`src/rtl/uart_prog_loader_if.sv`:
```
// Instruction-memory write port driven by the UART program loader.
// The loader is the master; the instruction memory (prgrom) is the slave.
interface uart_prog_loader_if #(
    parameter int ADDR_WIDTH = 14
);
    logic                  wr_en;
    logic [ADDR_WIDTH-1:0] wr_addr;
    logic [31:0]           wr_data;

    modport master (output wr_en, output wr_addr, output wr_data);
    modport slave  (input  wr_en, input  wr_addr, input  wr_data);
endinterface

```
`src/rtl/uart_prog_loader.sv`:
```
// UART bootloader: receives an 8N1 byte stream, packs each group of four bytes
// big-endian into a 32-bit instruction and writes it to instruction memory at
// consecutive word addresses, holding the CPU in reset while a load is active.
module uart_prog_loader #(
    parameter int CLKS_PER_BIT   = 2604,
    parameter int ADDR_WIDTH     = 14,
    parameter int TIMEOUT_CYCLES = 1_000_000
) (
    input  logic                  clock,
    input  logic                  reset,
    input  logic                  start_load,
    input  logic                  uart_rx,
    uart_prog_loader_if.master    mem_wr,
    output logic                  loading,
    output logic                  cpu_reset_req,
    output logic                  load_done,
    output logic [ADDR_WIDTH:0]   word_count,
    output logic                  frame_err
);

    localparam int CW = $clog2(CLKS_PER_BIT);
    localparam int TW = $clog2(TIMEOUT_CYCLES + 1);

    localparam logic [CW-1:0]       HALF_BIT    = CW'(CLKS_PER_BIT / 2 - 1);
    localparam logic [CW-1:0]       FULL_BIT    = CW'(CLKS_PER_BIT - 1);
    localparam logic [TW-1:0]       TIMEOUT_END = TW'(TIMEOUT_CYCLES);
    localparam logic [ADDR_WIDTH:0] WORDS_MAX   = {1'b1, {ADDR_WIDTH{1'b0}}};
    localparam logic [ADDR_WIDTH:0] LAST_WORD   = {1'b0, {ADDR_WIDTH{1'b1}}};

    typedef enum logic [1:0] {RX_IDLE, RX_START, RX_DATA, RX_STOP} rx_state_e;
    typedef enum logic [1:0] {L_IDLE, L_LOAD, L_DONE} ld_state_e;

    // Receiver state
    logic            rx_meta_q, rx_sync_q;
    rx_state_e       rx_state_q;
    logic [CW-1:0]   clk_cnt_q;
    logic [2:0]      bit_cnt_q;
    logic [7:0]      shift_q;
    logic            byte_valid_q;
    logic            frame_bad_q;

    // Loader state
    ld_state_e             ld_state_q;
    logic [1:0]            byte_idx_q;
    logic [23:0]           partial_q;
    logic [31:0]           wr_data_q;
    logic                  wr_en_q;
    logic [ADDR_WIDTH-1:0] wr_addr_q;
    logic [ADDR_WIDTH:0]   word_count_q;
    logic [TW-1:0]         timeout_q;
    logic                  got_byte_q;
    logic                  frame_err_q;

    // Two-flop synchroniser for the asynchronous serial line.
    // NOTE: sequential state is assigned with <= so every flop samples the
    // pre-edge values; the synchroniser resets to the idle-high line level
    // so that reset release is not mistaken for a start bit.
    always_ff @(posedge clock) begin
        if (reset) begin
            rx_meta_q <= 1'b1;
            rx_sync_q <= 1'b1;
        end else begin
            rx_meta_q <= uart_rx;
            rx_sync_q <= rx_meta_q;
        end
    end

    // Receiver FSM: mid-bit sampling of start, 8 data bits (LSB first), stop.
    always_ff @(posedge clock) begin
        if (reset) begin
            rx_state_q   <= RX_IDLE;
            clk_cnt_q    <= '0;
            bit_cnt_q    <= '0;
            shift_q      <= '0;
            byte_valid_q <= 1'b0;
            frame_bad_q  <= 1'b0;
        end else begin
            byte_valid_q <= 1'b0;
            frame_bad_q  <= 1'b0;
            case (rx_state_q)
                RX_IDLE: begin
                    clk_cnt_q <= '0;
                    if (!rx_sync_q) rx_state_q <= RX_START;
                end
                RX_START: begin
                    if (clk_cnt_q == HALF_BIT) begin
                        clk_cnt_q  <= '0;
                        bit_cnt_q  <= '0;
                        // A line already back high at mid-start-bit was a glitch.
                        rx_state_q <= rx_sync_q ? RX_IDLE : RX_DATA;
                    end else begin
                        clk_cnt_q <= clk_cnt_q + 1'b1;
                    end
                end
                RX_DATA: begin
                    if (clk_cnt_q == FULL_BIT) begin
                        clk_cnt_q <= '0;
                        shift_q   <= {rx_sync_q, shift_q[7:1]};
                        bit_cnt_q <= bit_cnt_q + 1'b1;
                        if (bit_cnt_q == 3'd7) rx_state_q <= RX_STOP;
                    end else begin
                        clk_cnt_q <= clk_cnt_q + 1'b1;
                    end
                end
                RX_STOP: begin
                    if (clk_cnt_q == FULL_BIT) begin
                        clk_cnt_q  <= '0;
                        rx_state_q <= RX_IDLE;
                        if (rx_sync_q) byte_valid_q <= 1'b1;
                        else           frame_bad_q  <= 1'b1;
                    end else begin
                        clk_cnt_q <= clk_cnt_q + 1'b1;
                    end
                end
                default: rx_state_q <= RX_IDLE;
            endcase
        end
    end

    // Loader FSM: session control, word packing, write strobe, timeout, full detect.
    always_ff @(posedge clock) begin
        if (reset) begin
            ld_state_q   <= L_IDLE;
            byte_idx_q   <= '0;
            partial_q    <= '0;
            wr_data_q    <= '0;
            wr_en_q      <= 1'b0;
            wr_addr_q    <= '0;
            word_count_q <= '0;
            timeout_q    <= '0;
            got_byte_q   <= 1'b0;
            frame_err_q  <= 1'b0;
        end else begin
            wr_en_q <= 1'b0;
            if (frame_bad_q) frame_err_q <= 1'b1;

            if (start_load) begin
                // Start or restart: a byte arriving in this same cycle is dropped.
                ld_state_q   <= L_LOAD;
                byte_idx_q   <= '0;
                wr_addr_q    <= '0;
                word_count_q <= '0;
                timeout_q    <= '0;
                got_byte_q   <= 1'b0;
                frame_err_q  <= 1'b0;
            end else begin
                case (ld_state_q)
                    L_IDLE: ;
                    L_LOAD: begin
                        if (wr_en_q) begin
                            // Cycle after the strobe: advance, or stop when memory is full.
                            word_count_q <= word_count_q + 1'b1;
                            if (word_count_q == LAST_WORD) ld_state_q <= L_DONE;
                            else                           wr_addr_q  <= wr_addr_q + 1'b1;
                        end else if (byte_valid_q) begin
                            got_byte_q <= 1'b1;
                            timeout_q  <= '0;
                            byte_idx_q <= byte_idx_q + 1'b1;
                            partial_q  <= {partial_q[15:0], shift_q};
                            if (byte_idx_q == 2'd3) begin
                                wr_data_q <= {partial_q, shift_q};
                                wr_en_q   <= 1'b1;
                            end
                        end else if (got_byte_q) begin
                            // Idle timeout; any partial word is simply abandoned.
                            if (timeout_q == TIMEOUT_END) ld_state_q <= L_DONE;
                            else                          timeout_q  <= timeout_q + 1'b1;
                        end
                    end
                    L_DONE:  ld_state_q <= L_IDLE;
                    default: ld_state_q <= L_IDLE;
                endcase
            end
        end
    end

    assign mem_wr.wr_en   = wr_en_q;
    assign mem_wr.wr_addr = wr_addr_q;
    assign mem_wr.wr_data = wr_data_q;
    assign loading        = (ld_state_q == L_LOAD);
    assign cpu_reset_req  = loading;
    assign load_done      = (ld_state_q == L_DONE);
    assign word_count     = word_count_q;
    assign frame_err      = frame_err_q;

    // WORDS_MAX documents the full-memory word count reached by word_count.
    logic unused_words_max;
    assign unused_words_max = ^WORDS_MAX;

endmodule

```
`src/flat_wrapper.sv`:
```
// flat-port wrapper written by rule: the top's interface ports become plain ports
module uart_prog_loader_flat 
#(
    parameter int CLKS_PER_BIT   = 2604,
    parameter int ADDR_WIDTH     = 14,
    parameter int TIMEOUT_CYCLES = 1_000_000
)
  (clock, reset, start_load, uart_rx, loading, cpu_reset_req, load_done, word_count, frame_err, mem_wr_wr_en, mem_wr_wr_addr, mem_wr_wr_data);
  uart_prog_loader_if #(.ADDR_WIDTH(ADDR_WIDTH)) mem_wr_i ();
  input  logic clock;
  input  logic reset;
  input  logic start_load;
  input  logic uart_rx;
  output logic loading;
  output logic cpu_reset_req;
  output logic load_done;
  output logic [ADDR_WIDTH:0] word_count;
  output logic frame_err;
  output wire logic [$bits(mem_wr_i.wr_en)-1:0] mem_wr_wr_en;
  output wire logic [$bits(mem_wr_i.wr_addr)-1:0] mem_wr_wr_addr;
  output wire logic [$bits(mem_wr_i.wr_data)-1:0] mem_wr_wr_data;
  assign mem_wr_wr_en = mem_wr_i.wr_en;
  assign mem_wr_wr_addr = mem_wr_i.wr_addr;
  assign mem_wr_wr_data = mem_wr_i.wr_data;
  uart_prog_loader #(.CLKS_PER_BIT(CLKS_PER_BIT), .ADDR_WIDTH(ADDR_WIDTH), .TIMEOUT_CYCLES(TIMEOUT_CYCLES)) u_core (.clock(clock), .reset(reset), .start_load(start_load), .uart_rx(uart_rx), .mem_wr(mem_wr_i), .loading(loading), .cpu_reset_req(cpu_reset_req), .load_done(load_done), .word_count(word_count), .frame_err(frame_err));
endmodule
```
`config.mk`:
```
export PLATFORM = asap7
export DESIGN_NAME = uart_prog_loader_flat
export DESIGN_NICKNAME = d
export VERILOG_FILES = /design/src/rtl/uart_prog_loader_if.sv /design/src/rtl/uart_prog_loader.sv /design/src/flat_wrapper.sv
export SDC_FILE = /design/constraint.sdc
export NUM_CORES = 1
export LEC_CHECK = 0
export ABC_AREA = 1
export BUFFER_PORTS_ARGS = -buffer_cell BUFx4_ASAP7_75t_R
export CORE_ASPECT_RATIO = 1.1
export CORE_UTILIZATION = 40
export CORNER = TC
export CTS_BUF_LIST = BUFx16f_ASAP7_75t_R
export CTS_CLUSTER_SIZE = 14
export DETAILED_ROUTE_END_ITERATION = 12
export PLACE_DENSITY = 0.68
export SETUP_SLACK_MARGIN = 20.0
export SYNTH_ARGS = -nofsm -noshare
export SYNTH_HDL_FRONTEND = slang
export SYNTH_SLANG_ARGS = --single-unit
```
`constraint.sdc`:
```
# times in ps, capacitances in fF
create_clock -name clock -period 300 [get_ports clock]
set_input_delay 60 -clock clock [delete_from_list [all_inputs] [get_ports clock]]
set_output_delay 60 -clock clock [all_outputs]
set_load 0.5 [all_outputs]
```
==> summary.md, run 1 <==
| Metric | Value |
|---|---|
| Overall Global Routing Usage | `6.666%` |
| Tot Pwr | `1.368 mW` |
| Synth Instances | `around 800` |
| Reg-to-reg setup timing slack | `between 30 and 40 ps` |
| Root Buffer | `BUFx16f` |
| Synth Flop Type | `DFFHQNx1` |
| CP startpoint kind | `flop` |
| FF-to-FF Start | `u_core.clk_cnt_q[3]` |
| Crit. End Element | `flop` |
| #FFs+latches synth | `141` |
| Worst Max-Slew Pin Slew | `92.07 ps` |
| Clock power frac | `56.0%` |
| Wire length per cell | `1.642 µm` |
| CP Data Required Time | `353 ps` |
| Crit. Startpoint | `u_core.clk_cnt_q[3]` |
| Top-count cell post-synth | `DFFHQNx1` |
| Top cells by area, synth | `DFFHQNx1, OA21x2, NAND2x1` |
| R2r endpoint | `u_core.shift_q[7]` |
| DR iter-0 viols | `123` |
| Synth Net Count | `792` |
| Area share of the largest cell type after synthesis | `41.64%` |
| Slowest stage delay, CP | `around 63 ps` |
| Core Region | `241.4 µm²` |
| Synth top cells by count | `DFFHQNx1, INVx1, NAND2x1` |
| Ys Warns | `1` |
| FF-to-FF path depth | `7` |
| DRT Pass-1 Iters | `3` |
| Residual DRC | `0` |
| Unique cell type count in the Yosys netlist | `30` |
| Adder-Cell Fraction of Synth Area | `0%` |
| Die ar. | `between 300 and 400 µm²` |
| Hold_sp | `uart_rx` |
| Simple-gate portion of the synthesized area | `25.01%` |
| Final hold violations | `0` |
| Slew Limit Headroom | `71.23%` |
| WL M3 | `roughly 840 µm` |
| Number of diodes | `0` |
| Clk pin slew, worst setup/hold paths | `13 ps` |
| Largest net degree at the start of global routing | `49` |
| Slowest cell on crit path | `DFFHQNx1` |
| I/O Pins | `70` |
| Via Count | `between 6000 and 7000` |
| Async set-reset flop share out of synthesis | `0%` |
| Post-synth top area cell | `DFFHQNx1` |
| Post-route ant nets | `0` |
| Sequential share of power | `41.2%` |
| Critical Path End | `u_core.shift_q[7]` |
| Sink Count | `between 100 and 150` |
| Main combinational cell family by area after synthesis | `simple AND/OR/NAND/NOR gates` |
| CP Cell Sequence | `INVx1, AND4x1, AND3x1, NAND2x2, BUFx3, OA21x2, OA21x2` |
| IO buf count | `69` |
| Crit path max fanout | `7` |
| Sw Pwr | `0.3238 mW` |
| Setup TNS | `0 ps` |
| Die width | `around 17 µm` |
| Combinational share of power | `about 2.8%` |
| Grt ovf | `0` |
| Share of layout cells above drive strength 1 | `34.39%` |
| Maxcap violations | `0` |
| Vias in the first global route | `6232` |
| Final Skew | `roughly 9.0 ps` |
| Pint | `1.044 mW` |
| DPL Wire Length | `1220 µm` |
| XOR/XNOR share of the synthesized area | `1.137%` |
| Crit path top cell by count | `OA21x2` |
| Crit path DAT | `323 ps` |
| H-tree levels | `4` |
| Row Count | `60` |
| Via/cell ratio | `6.281` |
| Syn Area/Cell | `0.1253 µm²` |
| Max-slew violation count | `0` |
| M4 routed WL | `102 µm` |
| Initial core utilization | `a little over 40%` |
| Compound-Gate Fraction of Synth Area | `roughly 23%` |
| Peak VDD IR | `6.302 mV` |
| Final worst-path cycle share | `89.84%` |
| Setup CP Type | `flop to flop` |
| Final #Nets | `between 900 and 1000` |
| Clk buf depth | `2` |
| Gp weighted congestion | `0.5281` |
| Status | `complete, no violations` |
| Mapped cell area | `between 90 and 100 µm²` |
| DRT M2 WL | `720 µm` |
| Final core occ | `~50%` |
| RSZ-0062 raised after global routing | `true` |
| First-pass GRT wire length | `between 2000 and 3000 µm` |
| CTS tree | `built` |
| Switching part of the total | `23.67%` |
| FMAX | `3710 MHz` |
| Final wirelength | `~1700 µm` |
| Final setup viols | `0` |
| Filler cell count in the final layout | `approximately 1200` |
| Die height | `about 18 µm` |
| Worst Hold Class | `input port to flop` |
| Static leakage | `125.3 nW` |
| CTS buffer count | `17` |
| Minimum clock period | `~270 ps` |
| Worst skew pair latency | `61 ps` |
| Pwr dens | `11350 mW/mm²` |
| Synth-to-layout area growth | `22.07%` |
| Register area share after synthesis | `41.64%` |
-- per-layer routing --
metal	GRT usage, %	vias up	share of wire (%)
M1	-	2734	-
M2	15.45	3517	42
M3	13.40	198	50
M4	2.062	39	6.0
M5	1.595	0	1.8
M6	0	0	0
M7	0	-	0
-- metrics by stage --
stage / cell area [µm²] / std cells / hold WS (ps) / worst slack (ps)
final: 120.5 / 1033 / 29.11 / 30.47
after global routing: 120.5 / 1033 / 26.84 / 17.75
after CTS: 119.1 / 1022 / 27.50 / 19.40
after detailed placement: 110.0 / 983 / 46.50 / 15.21
after global placement: 110.0 / 983 / 45.81 / 16.44
after floorplan: 98.75 / 788 / 45.68 / 24.38
-- how the worst min path moves through the flow --
| stage | to | slack, ps | cells after the start |
|---|---|---|---|
| after detailed placement | u_core.rx_sync_q | 47 | 1 |
| after global placement | u_core.rx_sync_q | 46 | 1 |
| after global routing | u_core.rx_meta_q | 27 | 2 |
| after CTS | u_core.rx_meta_q | 28 | 2 |
| after floorplan | u_core.rx_sync_q | 46 | 1 |
| final | u_core.rx_meta_q | 29 | 2 |
-- power groups by stage --
stage	clock, mW	combinational (mW)	sequential (mW)
finish	0.766	0.0388	0.564
global placement	0	0.0370	0.579
CTS	0.774	0.0371	0.564
global route	0.793	0.0408	0.562
detailed placement	0	0.0370	0.579
floorplan	0	0.0297	0.579
-- sequential cells by signal (all words and copies together) (netlist names) --
register               flops
u_core.bit_cnt_q           3
u_core.clk_cnt_q          12
u_core.word_count         15
u_core.ld_state_q          2
u_core.timeout_q          20
u_core.got_byte_q          1
u_core.shift_q             8
u_core.rx_meta_q           1
u_core.partial_q          24
u_core.byte_idx_q          2
u_core.mem_wr.wr_data     32
u_core.mem_wr.wr_en        1
u_core.mem_wr.wr_addr     14
u_core.rx_sync_q           1
u_core.rx_state_q          2
u_core.byte_valid_q        1
u_core.frame_bad_q         1
u_core.frame_err           1
-- critical path, delay by kind of cell, from the launching register on --
kind	cells	cell delay (ps)
AND/OR/NAND/NOR	3	98
flip-flops	1	63
buffers and inverters	2	55
AO/OA/AOI/OAI	2	43
-- layout by cell type (no fill, tap or decap), types with 7 or more instances in the layout --
master	n
DFFHQNx1	141
AOI21x1	50
AND3x1	29
INVx1	131
BUFx3	48
AND2x2	17
BUFx16f	19
NAND3x1	10
INVx2	15
NOR3x1	8
NOR2x1	72
OA21x2	75
NAND2x1	84
AND4x1	7
OA211x2	26
AO21x1	26
OAI21x1	26
OR3x1	10
BUFx4	69
-- logic make-up (layout without fill, tap and decap cells) --
group,Yosys count,in the layout
simple gates,256,257
compound gates,206,206
buf+inv,178,302
flops,141,141
xor+xnor,7,7
-- cell type report --
| cell class | count | area [µm²] | area share [%] |
|---|---|---|---|
| timing repair buffer | 123 | 12.09 | 10.03 |
| clock inverter | 13 | 2.347 | 1.947 |
| sequential | 141 | 41.12 | 34.11 |
| clock buffer | 19 | 6.094 | 5.056 |
| multi-input combinational | 470 | 48.68 | 40.38 |
| tap | 120 | 3.499 | 2.903 |
| inverter | 147 | 6.721 | 5.576 |
-- repair_timing --
| action | CTS | global route |
|---|---|---|
| gates cloned | 0 | 1 |
| setup buffers | 7 | 10 |
| pin swaps | 6 | 9 |
| gates resized for setup | 1 | 7 |
| hold buffers | 0 | 0 |
| endpoints found under the setup margin | 4 | 57 |
No activity file was read; power rests on OpenSTA's default activity.
==> inputs of run 2 (changes only) <==
CORE_MARGIN = 1.2   (was unset)
==> summary.md, run 2 (synthesized netlist as in run 1, its figures left out) <==
| Metric | Value |
|---|---|
| Clk pin slew, worst setup/hold paths | `12 ps (about the same)` |
| Final worst-path cycle share | `90.71% (+0.87 points)` |
| Overall Global Routing Usage | `6.428% (-0.24 points)` |
| Vias in the first global route | `6119 (-1.8%)` |
| Die width | `17.38 µm (+2.4%)` |
| Pre-CTS setup slack | `5.116 ps (-10.09 ps)` |
| Largest net degree at the start of global routing | `50 (+2.0%)` |
| Slowest stage delay, CP | `61 ps (about the same)` |
| Reg-to-reg setup timing slack | `28 ps (-3 ps)` |
| DR iter-0 viols | `168 (+37%)` |
| CP Cell Sequence | `NAND2x1, NOR2x1, AND3x1, AOI21x1, NOR2x2, INVx1, BUFx3, AND2x2, OA21x2` |
| Setup CP Type | `flop to flop` |
| Via/cell ratio | `6.194 (-1.4%)` |
| Die height | `18.88 µm (+2.2%)` |
| M4 Usage GRT | `2.050% (-0.012 points)` |
| Row Count | `60 (unchanged)` |
| Wire length per cell | `1.629 µm (-0.79%)` |
| Sink Count | `141 (unchanged)` |
| Crit path DAT | `316 ps (-7 ps)` |
| CTS Hold Buffers Added | `0 (unchanged)` |
| Maxcap violations | `0 (unchanged)` |
| Grt ovf | `0 (unchanged)` |
| DRT Pass-1 Iters | `4 (+1)` |
| Core Region | `241.4 µm² (unchanged)` |
| CP Data Required Time | `344 ps (-10 ps)` |
| Synth-to-layout area growth | `22.43%` |
| Final wirelength | `1694 µm (-0.12%)` |
| Static leakage | `127.7 nW (+1.9%)` |
| CTS tree | `built` |
| First-pass GRT wire length | `2828 µm (+1.6%)` |
| Crit path max-delay family | `simple AND/OR/NAND/NOR gates` |
| Die ar. | `328.1 µm² (+4.6%)` |
| Gp weighted congestion | `0.5276 (about the same)` |
| Final hold violations | `0 (unchanged)` |
| Final core occ | `50.07% (+0.14 points)` |
| Setup slack after layout | `27.88 ps (-2.596 ps)` |
| Crit path max fanout | `4 (-3)` |
| Share of layout cells above drive strength 1 | `35.11% (+0.72 points)` |
| Max-slew violation count | `0 (unchanged)` |
| Pwr dens | `11240 mW/mm² (-0.92%)` |
| Final #Nets | `911 (+0.77%)` |
| Number of diodes | `0 (unchanged)` |
| Slowest cell on crit path | `DFFHQNx1` |
| Commonest non-fill, non-tap cells in the layout | `DFFHQNx1, INVx1, NAND2x1` |
| M2 usage | `15.33% (-0.12 points)` |
| I/O Pins | `70 (unchanged)` |
| CP startpoint kind | `flop` |
| Commonest non-fill, non-tap cell in the layout | `DFFHQNx1` |
| Final Skew | `6.065 ps (-2.909 ps)` |
| Setup TNS | `0 ps (unchanged)` |
| Peak VDD IR | `5.121 mV (-19%)` |
| Crit. End Element | `flop` |
| Routing usage on M3 | `12.26% (-1.1 points)` |
| Residual DRC | `0 (unchanged)` |
| Post-route ant nets | `0 (unchanged)` |
| RSZ-0062 raised after global routing | `true` |
| IO buf count | `69 (unchanged)` |
| Non-Filler Instances | `1040 (+0.68%)` |
| Worst Hold Class | `input port to flop` |
| Minimum clock period | `272.1 ps (+2.596 ps)` |
| H-tree levels | `4 (unchanged)` |
| Initial core utilization | `40.90% (unchanged)` |
| CTS buffer count | `17 (unchanged)` |
| Number of flip-flops under the largest register name | `32 (unchanged)` |
| DPL Wire Length | `1221 µm (about the same)` |
| Final setup viols | `0 (unchanged)` |
| Clk buf depth | `2 (unchanged)` |
| Via Count | `6442 (-0.71%)` |
| FMAX | `3675 MHz (-0.95%)` |
| Grt peak-use layer | `M2` |
| Status | `complete, no violations` |
| Slew Limit Headroom | `73.31% (+2.1 points)` |
| Buf/Inv on CP | `2 (unchanged)` |
| Root Buffer | `BUFx16f` |
| Worst skew pair latency | `60 ps (-2 ps)` |
| Worst Max-Slew Pin Slew | `85.42 ps (-6.644 ps)` |
| Placed insts | `991 (+0.81%)` |
[run 2: cell types whose count changed in the layout (fill, tap and decap cells not counted), moves of 2 or more]
cell       previous run  this run
INVx5                 0         2
NAND2x2               6         4
BUFx6f                5         9
CKINVDCx8             2         0
BUFx3                48        53
INVx2                15        17
INVx8                 4         1
NOR2x2                3         7
NOR2x1               72        68
[run 2: worst reg2reg max path, stage by stage, from the launching register on]
cell and delay [ps]:
DFFHQNx1 61, NAND2x1 23, NOR2x1 16, AND3x1 24
AOI21x1 22, NOR2x2 22, INVx1 19, BUFx3 26
AND2x2 23, OA21x2 20
[run 2: path summary, 6_finish.rpt]
check,from,to,cells past startpoint
worst max-delay path,u_core.timeout_q[0],u_core.timeout_q[9],9
worst min register to register,u_core.rx_meta_q,u_core.rx_sync_q,1
worst max register to register,u_core.timeout_q[0],u_core.timeout_q[9],9
worst min-delay path,reset,u_core.ld_state_q[0],2
[run 2: area by class of cell]
| class | instances | area [µm²] |
|---|---|---|
| well taps | 120 | 3.499 |
| fillers | 1180 | 120.5 |
| clock buffers | 20 | 6.415 |
| inverters | 147 | 6.721 |
| clock inverters | 12 | 1.575 |
| multi-input cells | 469 | 48.58 |
| repair buffers | 131 | 12.99 |
| flip-flops and latches | 141 | 41.12 |
[run 2: what timing repair did]
item,in CTS,in global routing
resized for setup,3,7
hold endpoints to repair,0,0
endpoints found under the setup margin,16,32
setup buffers,7,10
pin swaps,3,4
[run 2: per-stage QoR]
step / hold slack [ps] / area [µm²] / total power, mW
floorplan: 45.68 / 98.75 / 0.6089
global placement: 45.84 / 110.7 / 0.6152
detailed placement: 46.02 / 110.7 / 0.6151
CTS: 20.15 / 119.6 / 1.365
global route: 19.48 / 120.9 / 1.386
finish: 21.65 / 120.9 / 1.359
[run 2: metal layers]
metal | routed length, µm | share of wire [%]
M5 | 36 | 2.1
M3 | 815 | 48
M7 | 0 | 0
M6 | 0 | 0
M2 | 738 | 44
M4 | 103 | 6.1
[run 2: report_power, final]
part           total [mW]  internal (mW)  switching (mW)
combinational      0.0376         0.0166          0.0209
sequential          0.564          0.563         0.00136
clock               0.757          0.476           0.281
total                1.36           1.06           0.303
==> inputs of run 3 (changes only) <==
BUFFER_PORTS_ARGS = unset   (was -buffer_cell BUFx4_ASAP7_75t_R)
DONT_BUFFER_PORTS = 1   (was unset)
PLACE_DENSITY = 0.66   (was 0.68)
==> summary.md, run 3 (synthesized netlist as in run 1, its figures left out) <==
| Metric | Value |
|---|---|
| Reg-to-reg setup timing slack | `23 ps (-5 ps)` |
| Largest net degree at the start of global routing | `50 (unchanged)` |
| Final worst-path cycle share | `92.29% (+1.6 points)` |
| Final core occ | `46.61% (-3.5 points)` |
| Slew Limit Headroom | `74.08% (+0.77 points)` |
| RSZ-0062 raised after global routing | `true` |
| Post-route ant nets | `0 (unchanged)` |
| Crit path DAT | `320 ps (+4 ps)` |
| Setup TNS | `0 ps (unchanged)` |
| FMAX | `3612 MHz (-1.7%)` |
| Status | `complete, no violations` |
| Pre-CTS setup slack | `3.461 ps (-1.655 ps)` |
| DRT Pass-1 Iters | `3 (-1)` |
| Die height | `18.88 µm (unchanged)` |
| Buf/Inv on CP | `2 (unchanged)` |
| Share of layout cells above drive strength 1 | `28.54% (-6.6 points)` |
| CP startpoint kind | `flop` |
| Sequential share of power | `42.9% (+1.4 points)` |
| CTS tree | `built` |
| Commonest non-fill, non-tap cells in the layout | `DFFHQNx1, INVx1, NAND2x1` |
| Residual DRC | `0 (unchanged)` |
| Slowest stage delay, CP | `56 ps (-6 ps)` |
| Placed insts | `911 (-8.1%)` |
| Pint | `1.011 mW (-4.3%)` |
| Final #Nets | `832 (-8.7%)` |
| Initial core utilization | `40.90% (unchanged)` |
| Max-slew violation count | `0 (unchanged)` |
| CTS buffer count | `17 (unchanged)` |
| Clk buf depth | `2 (unchanged)` |
| DR iter-0 viols | `121 (-28%)` |
| Setup slack after layout | `23.13 ps (-4.744 ps)` |
| Die width | `17.38 µm (unchanged)` |
| Combinational share of power | `2.5% (-0.3 points)` |
| Grt ovf | `0 (unchanged)` |
| Final wirelength | `1667 µm (-1.6%)` |
| I/O Pins | `70 (unchanged)` |
| Static leakage | `108.8 nW (-15%)` |
| Final hold violations | `0 (unchanged)` |
| CP Data Required Time | `343 ps (about the same)` |
| Worst skew pair latency | `61 ps (about the same)` |
| Minimum clock period | `276.9 ps (+4.744 ps)` |
| Switching part of the total | `23.13% (+0.82 points)` |
| Worst Hold Class | `input port to flop` |
| Final Skew | `7.602 ps (+1.537 ps)` |
| Sink Count | `141 (unchanged)` |
| Clock power frac | `54.6% (-1.1 points)` |
| Commonest non-fill, non-tap cell in the layout | `DFFHQNx1` |
| Clk pin slew, worst setup/hold paths | `13 ps (about the same)` |
| H-tree levels | `4 (unchanged)` |
| Crit path max-delay family | `simple AND/OR/NAND/NOR gates` |
| Overall Global Routing Usage | `6.260% (-0.17 points)` |
| Peak VDD IR | `5.891 mV (+15%)` |
| Maxcap violations | `0 (unchanged)` |
| Reg area | `41.12 µm² (unchanged)` |
| CP Cell Sequence | `NOR2x1, NAND3x1, NOR2x1, NAND2x1, OAI21x1, BUFx3, BUFx6f, NAND2x1, OAI21x1, AOI21x1` |
| Die ar. | `328.1 µm² (unchanged)` |
| Gp weighted congestion | `0.5188 (-1.7%)` |
| Multi-input logic area | `48.52 µm² (-0.12%)` |
| IO buf count | `0 (-100%)` |
| Pwr dens | `11690 mW/mm² (+3.9%)` |
| Root Buffer | `BUFx16f` |
| Via Count | `6158 (-4.4%)` |
| Final setup viols | `0 (unchanged)` |
| Non-Filler Instances | `961 (-7.6%)` |
| Crit path max fanout | `4 (unchanged)` |
| Worst Max-Slew Pin Slew | `82.95 ps (-2.473 ps)` |
| Vias in the first global route | `5763 (-5.8%)` |
| Tot Pwr | `1.315 mW (-3.2%)` |
| Wire length per cell | `1.735 µm (+6.5%)` |
| Slowest cell on crit path | `DFFHQNx1` |
| Number of flip-flops under the largest register name | `32 (unchanged)` |
| Row Count | `60 (unchanged)` |
| First-pass GRT wire length | `2729 µm (-3.5%)` |
| Core Region | `241.4 µm² (unchanged)` |
| DPL Wire Length | `1179 µm (-3.4%)` |
| Number of diodes | `0 (unchanged)` |
| Crit. End Element | `flop` |
| Filler cell count in the final layout | `1189 (+0.76%)` |
| Sw Pwr | `0.3042 mW (+0.31%)` |
| Setup CP Type | `flop to flop` |
| Via/cell ratio | `6.408 (+3.4%)` |
| Synth-to-layout area growth | `13.97%` |
run 3: changes by cell type in the layout (fill, tap and decap cells not counted), moves of 2 or more:
| cell | before | now |
|---|---|---|
| BUFx4 | 69 | 0 |
| BUFx3 | 53 | 41 |
| NOR2x1 | 68 | 71 |
| NOR2x2 | 7 | 4 |
| BUFx16f | 20 | 18 |
| CKINVDCx5p33 | 1 | 3 |
run 3: final timing paths:
path / startpoint / end / depth (start not counted)
max reg2reg: u_core.word_count[1] / u_core.ld_state_q[0] / 10
min reg2reg: u_core.rx_meta_q / u_core.rx_sync_q / 1
min: uart_rx / u_core.rx_meta_q / 1
max: u_core.word_count[1] / u_core.ld_state_q[0] / 10
run 3: power by group through the flow:
stage,clock network (mW),registers [mW],logic [mW]
after floorplan,0,0.579,0.0297
after detailed placement,0,0.579,0.0324
after global placement,0,0.579,0.0324
final,0.718,0.564,0.0332
after global routing,0.742,0.564,0.0352
after CTS,0.725,0.565,0.0332
run 3: timing repair:
action                                  CTS  global route
setup buffers                             5            10
endpoints found under the setup margin   19            51
hold buffers                              1             0
hold endpoints to repair                  4             0
pin swaps                                 3            11
gates resized for setup                   3             6
gates cloned                              0             2
run 3: final cells by class:
cell class | count | area share [%]
Timing Repair inverter | 1 | 0.07773
Clock buffer | 18 | 5.130
Timing Repair Buffer | 50 | 4.288
Multi-Input combinational cell | 470 | 43.11
Inverter | 147 | 6.011
Clock inverter | 14 | 1.736
Sequential cell | 141 | 36.53
Tap cell | 120 | 3.109
run 3: per-layer routing:
metal	part of all wire [%]	routed length [µm]	track usage, %	vias to the layer above
M7	0	0	0	-
M6	0	0	0	0
M5	2.9	48	1.858	0
M4	7.3	121	2.288	53
M3	48	796	12.18	214
M2	42	701	14.26	3301
M1	-	-	-	2590
run 3: through the flow:
stage          hold slack [ps]  cell area [µm²]
5_1_grt                  2.272            112.5
3_3_place_gp             46.51            102.8
4_1_cts                  3.147            111.2
6_report                 6.352            112.5
3_5_place_dp             46.26            102.8
2_1_floorplan            45.68            98.75
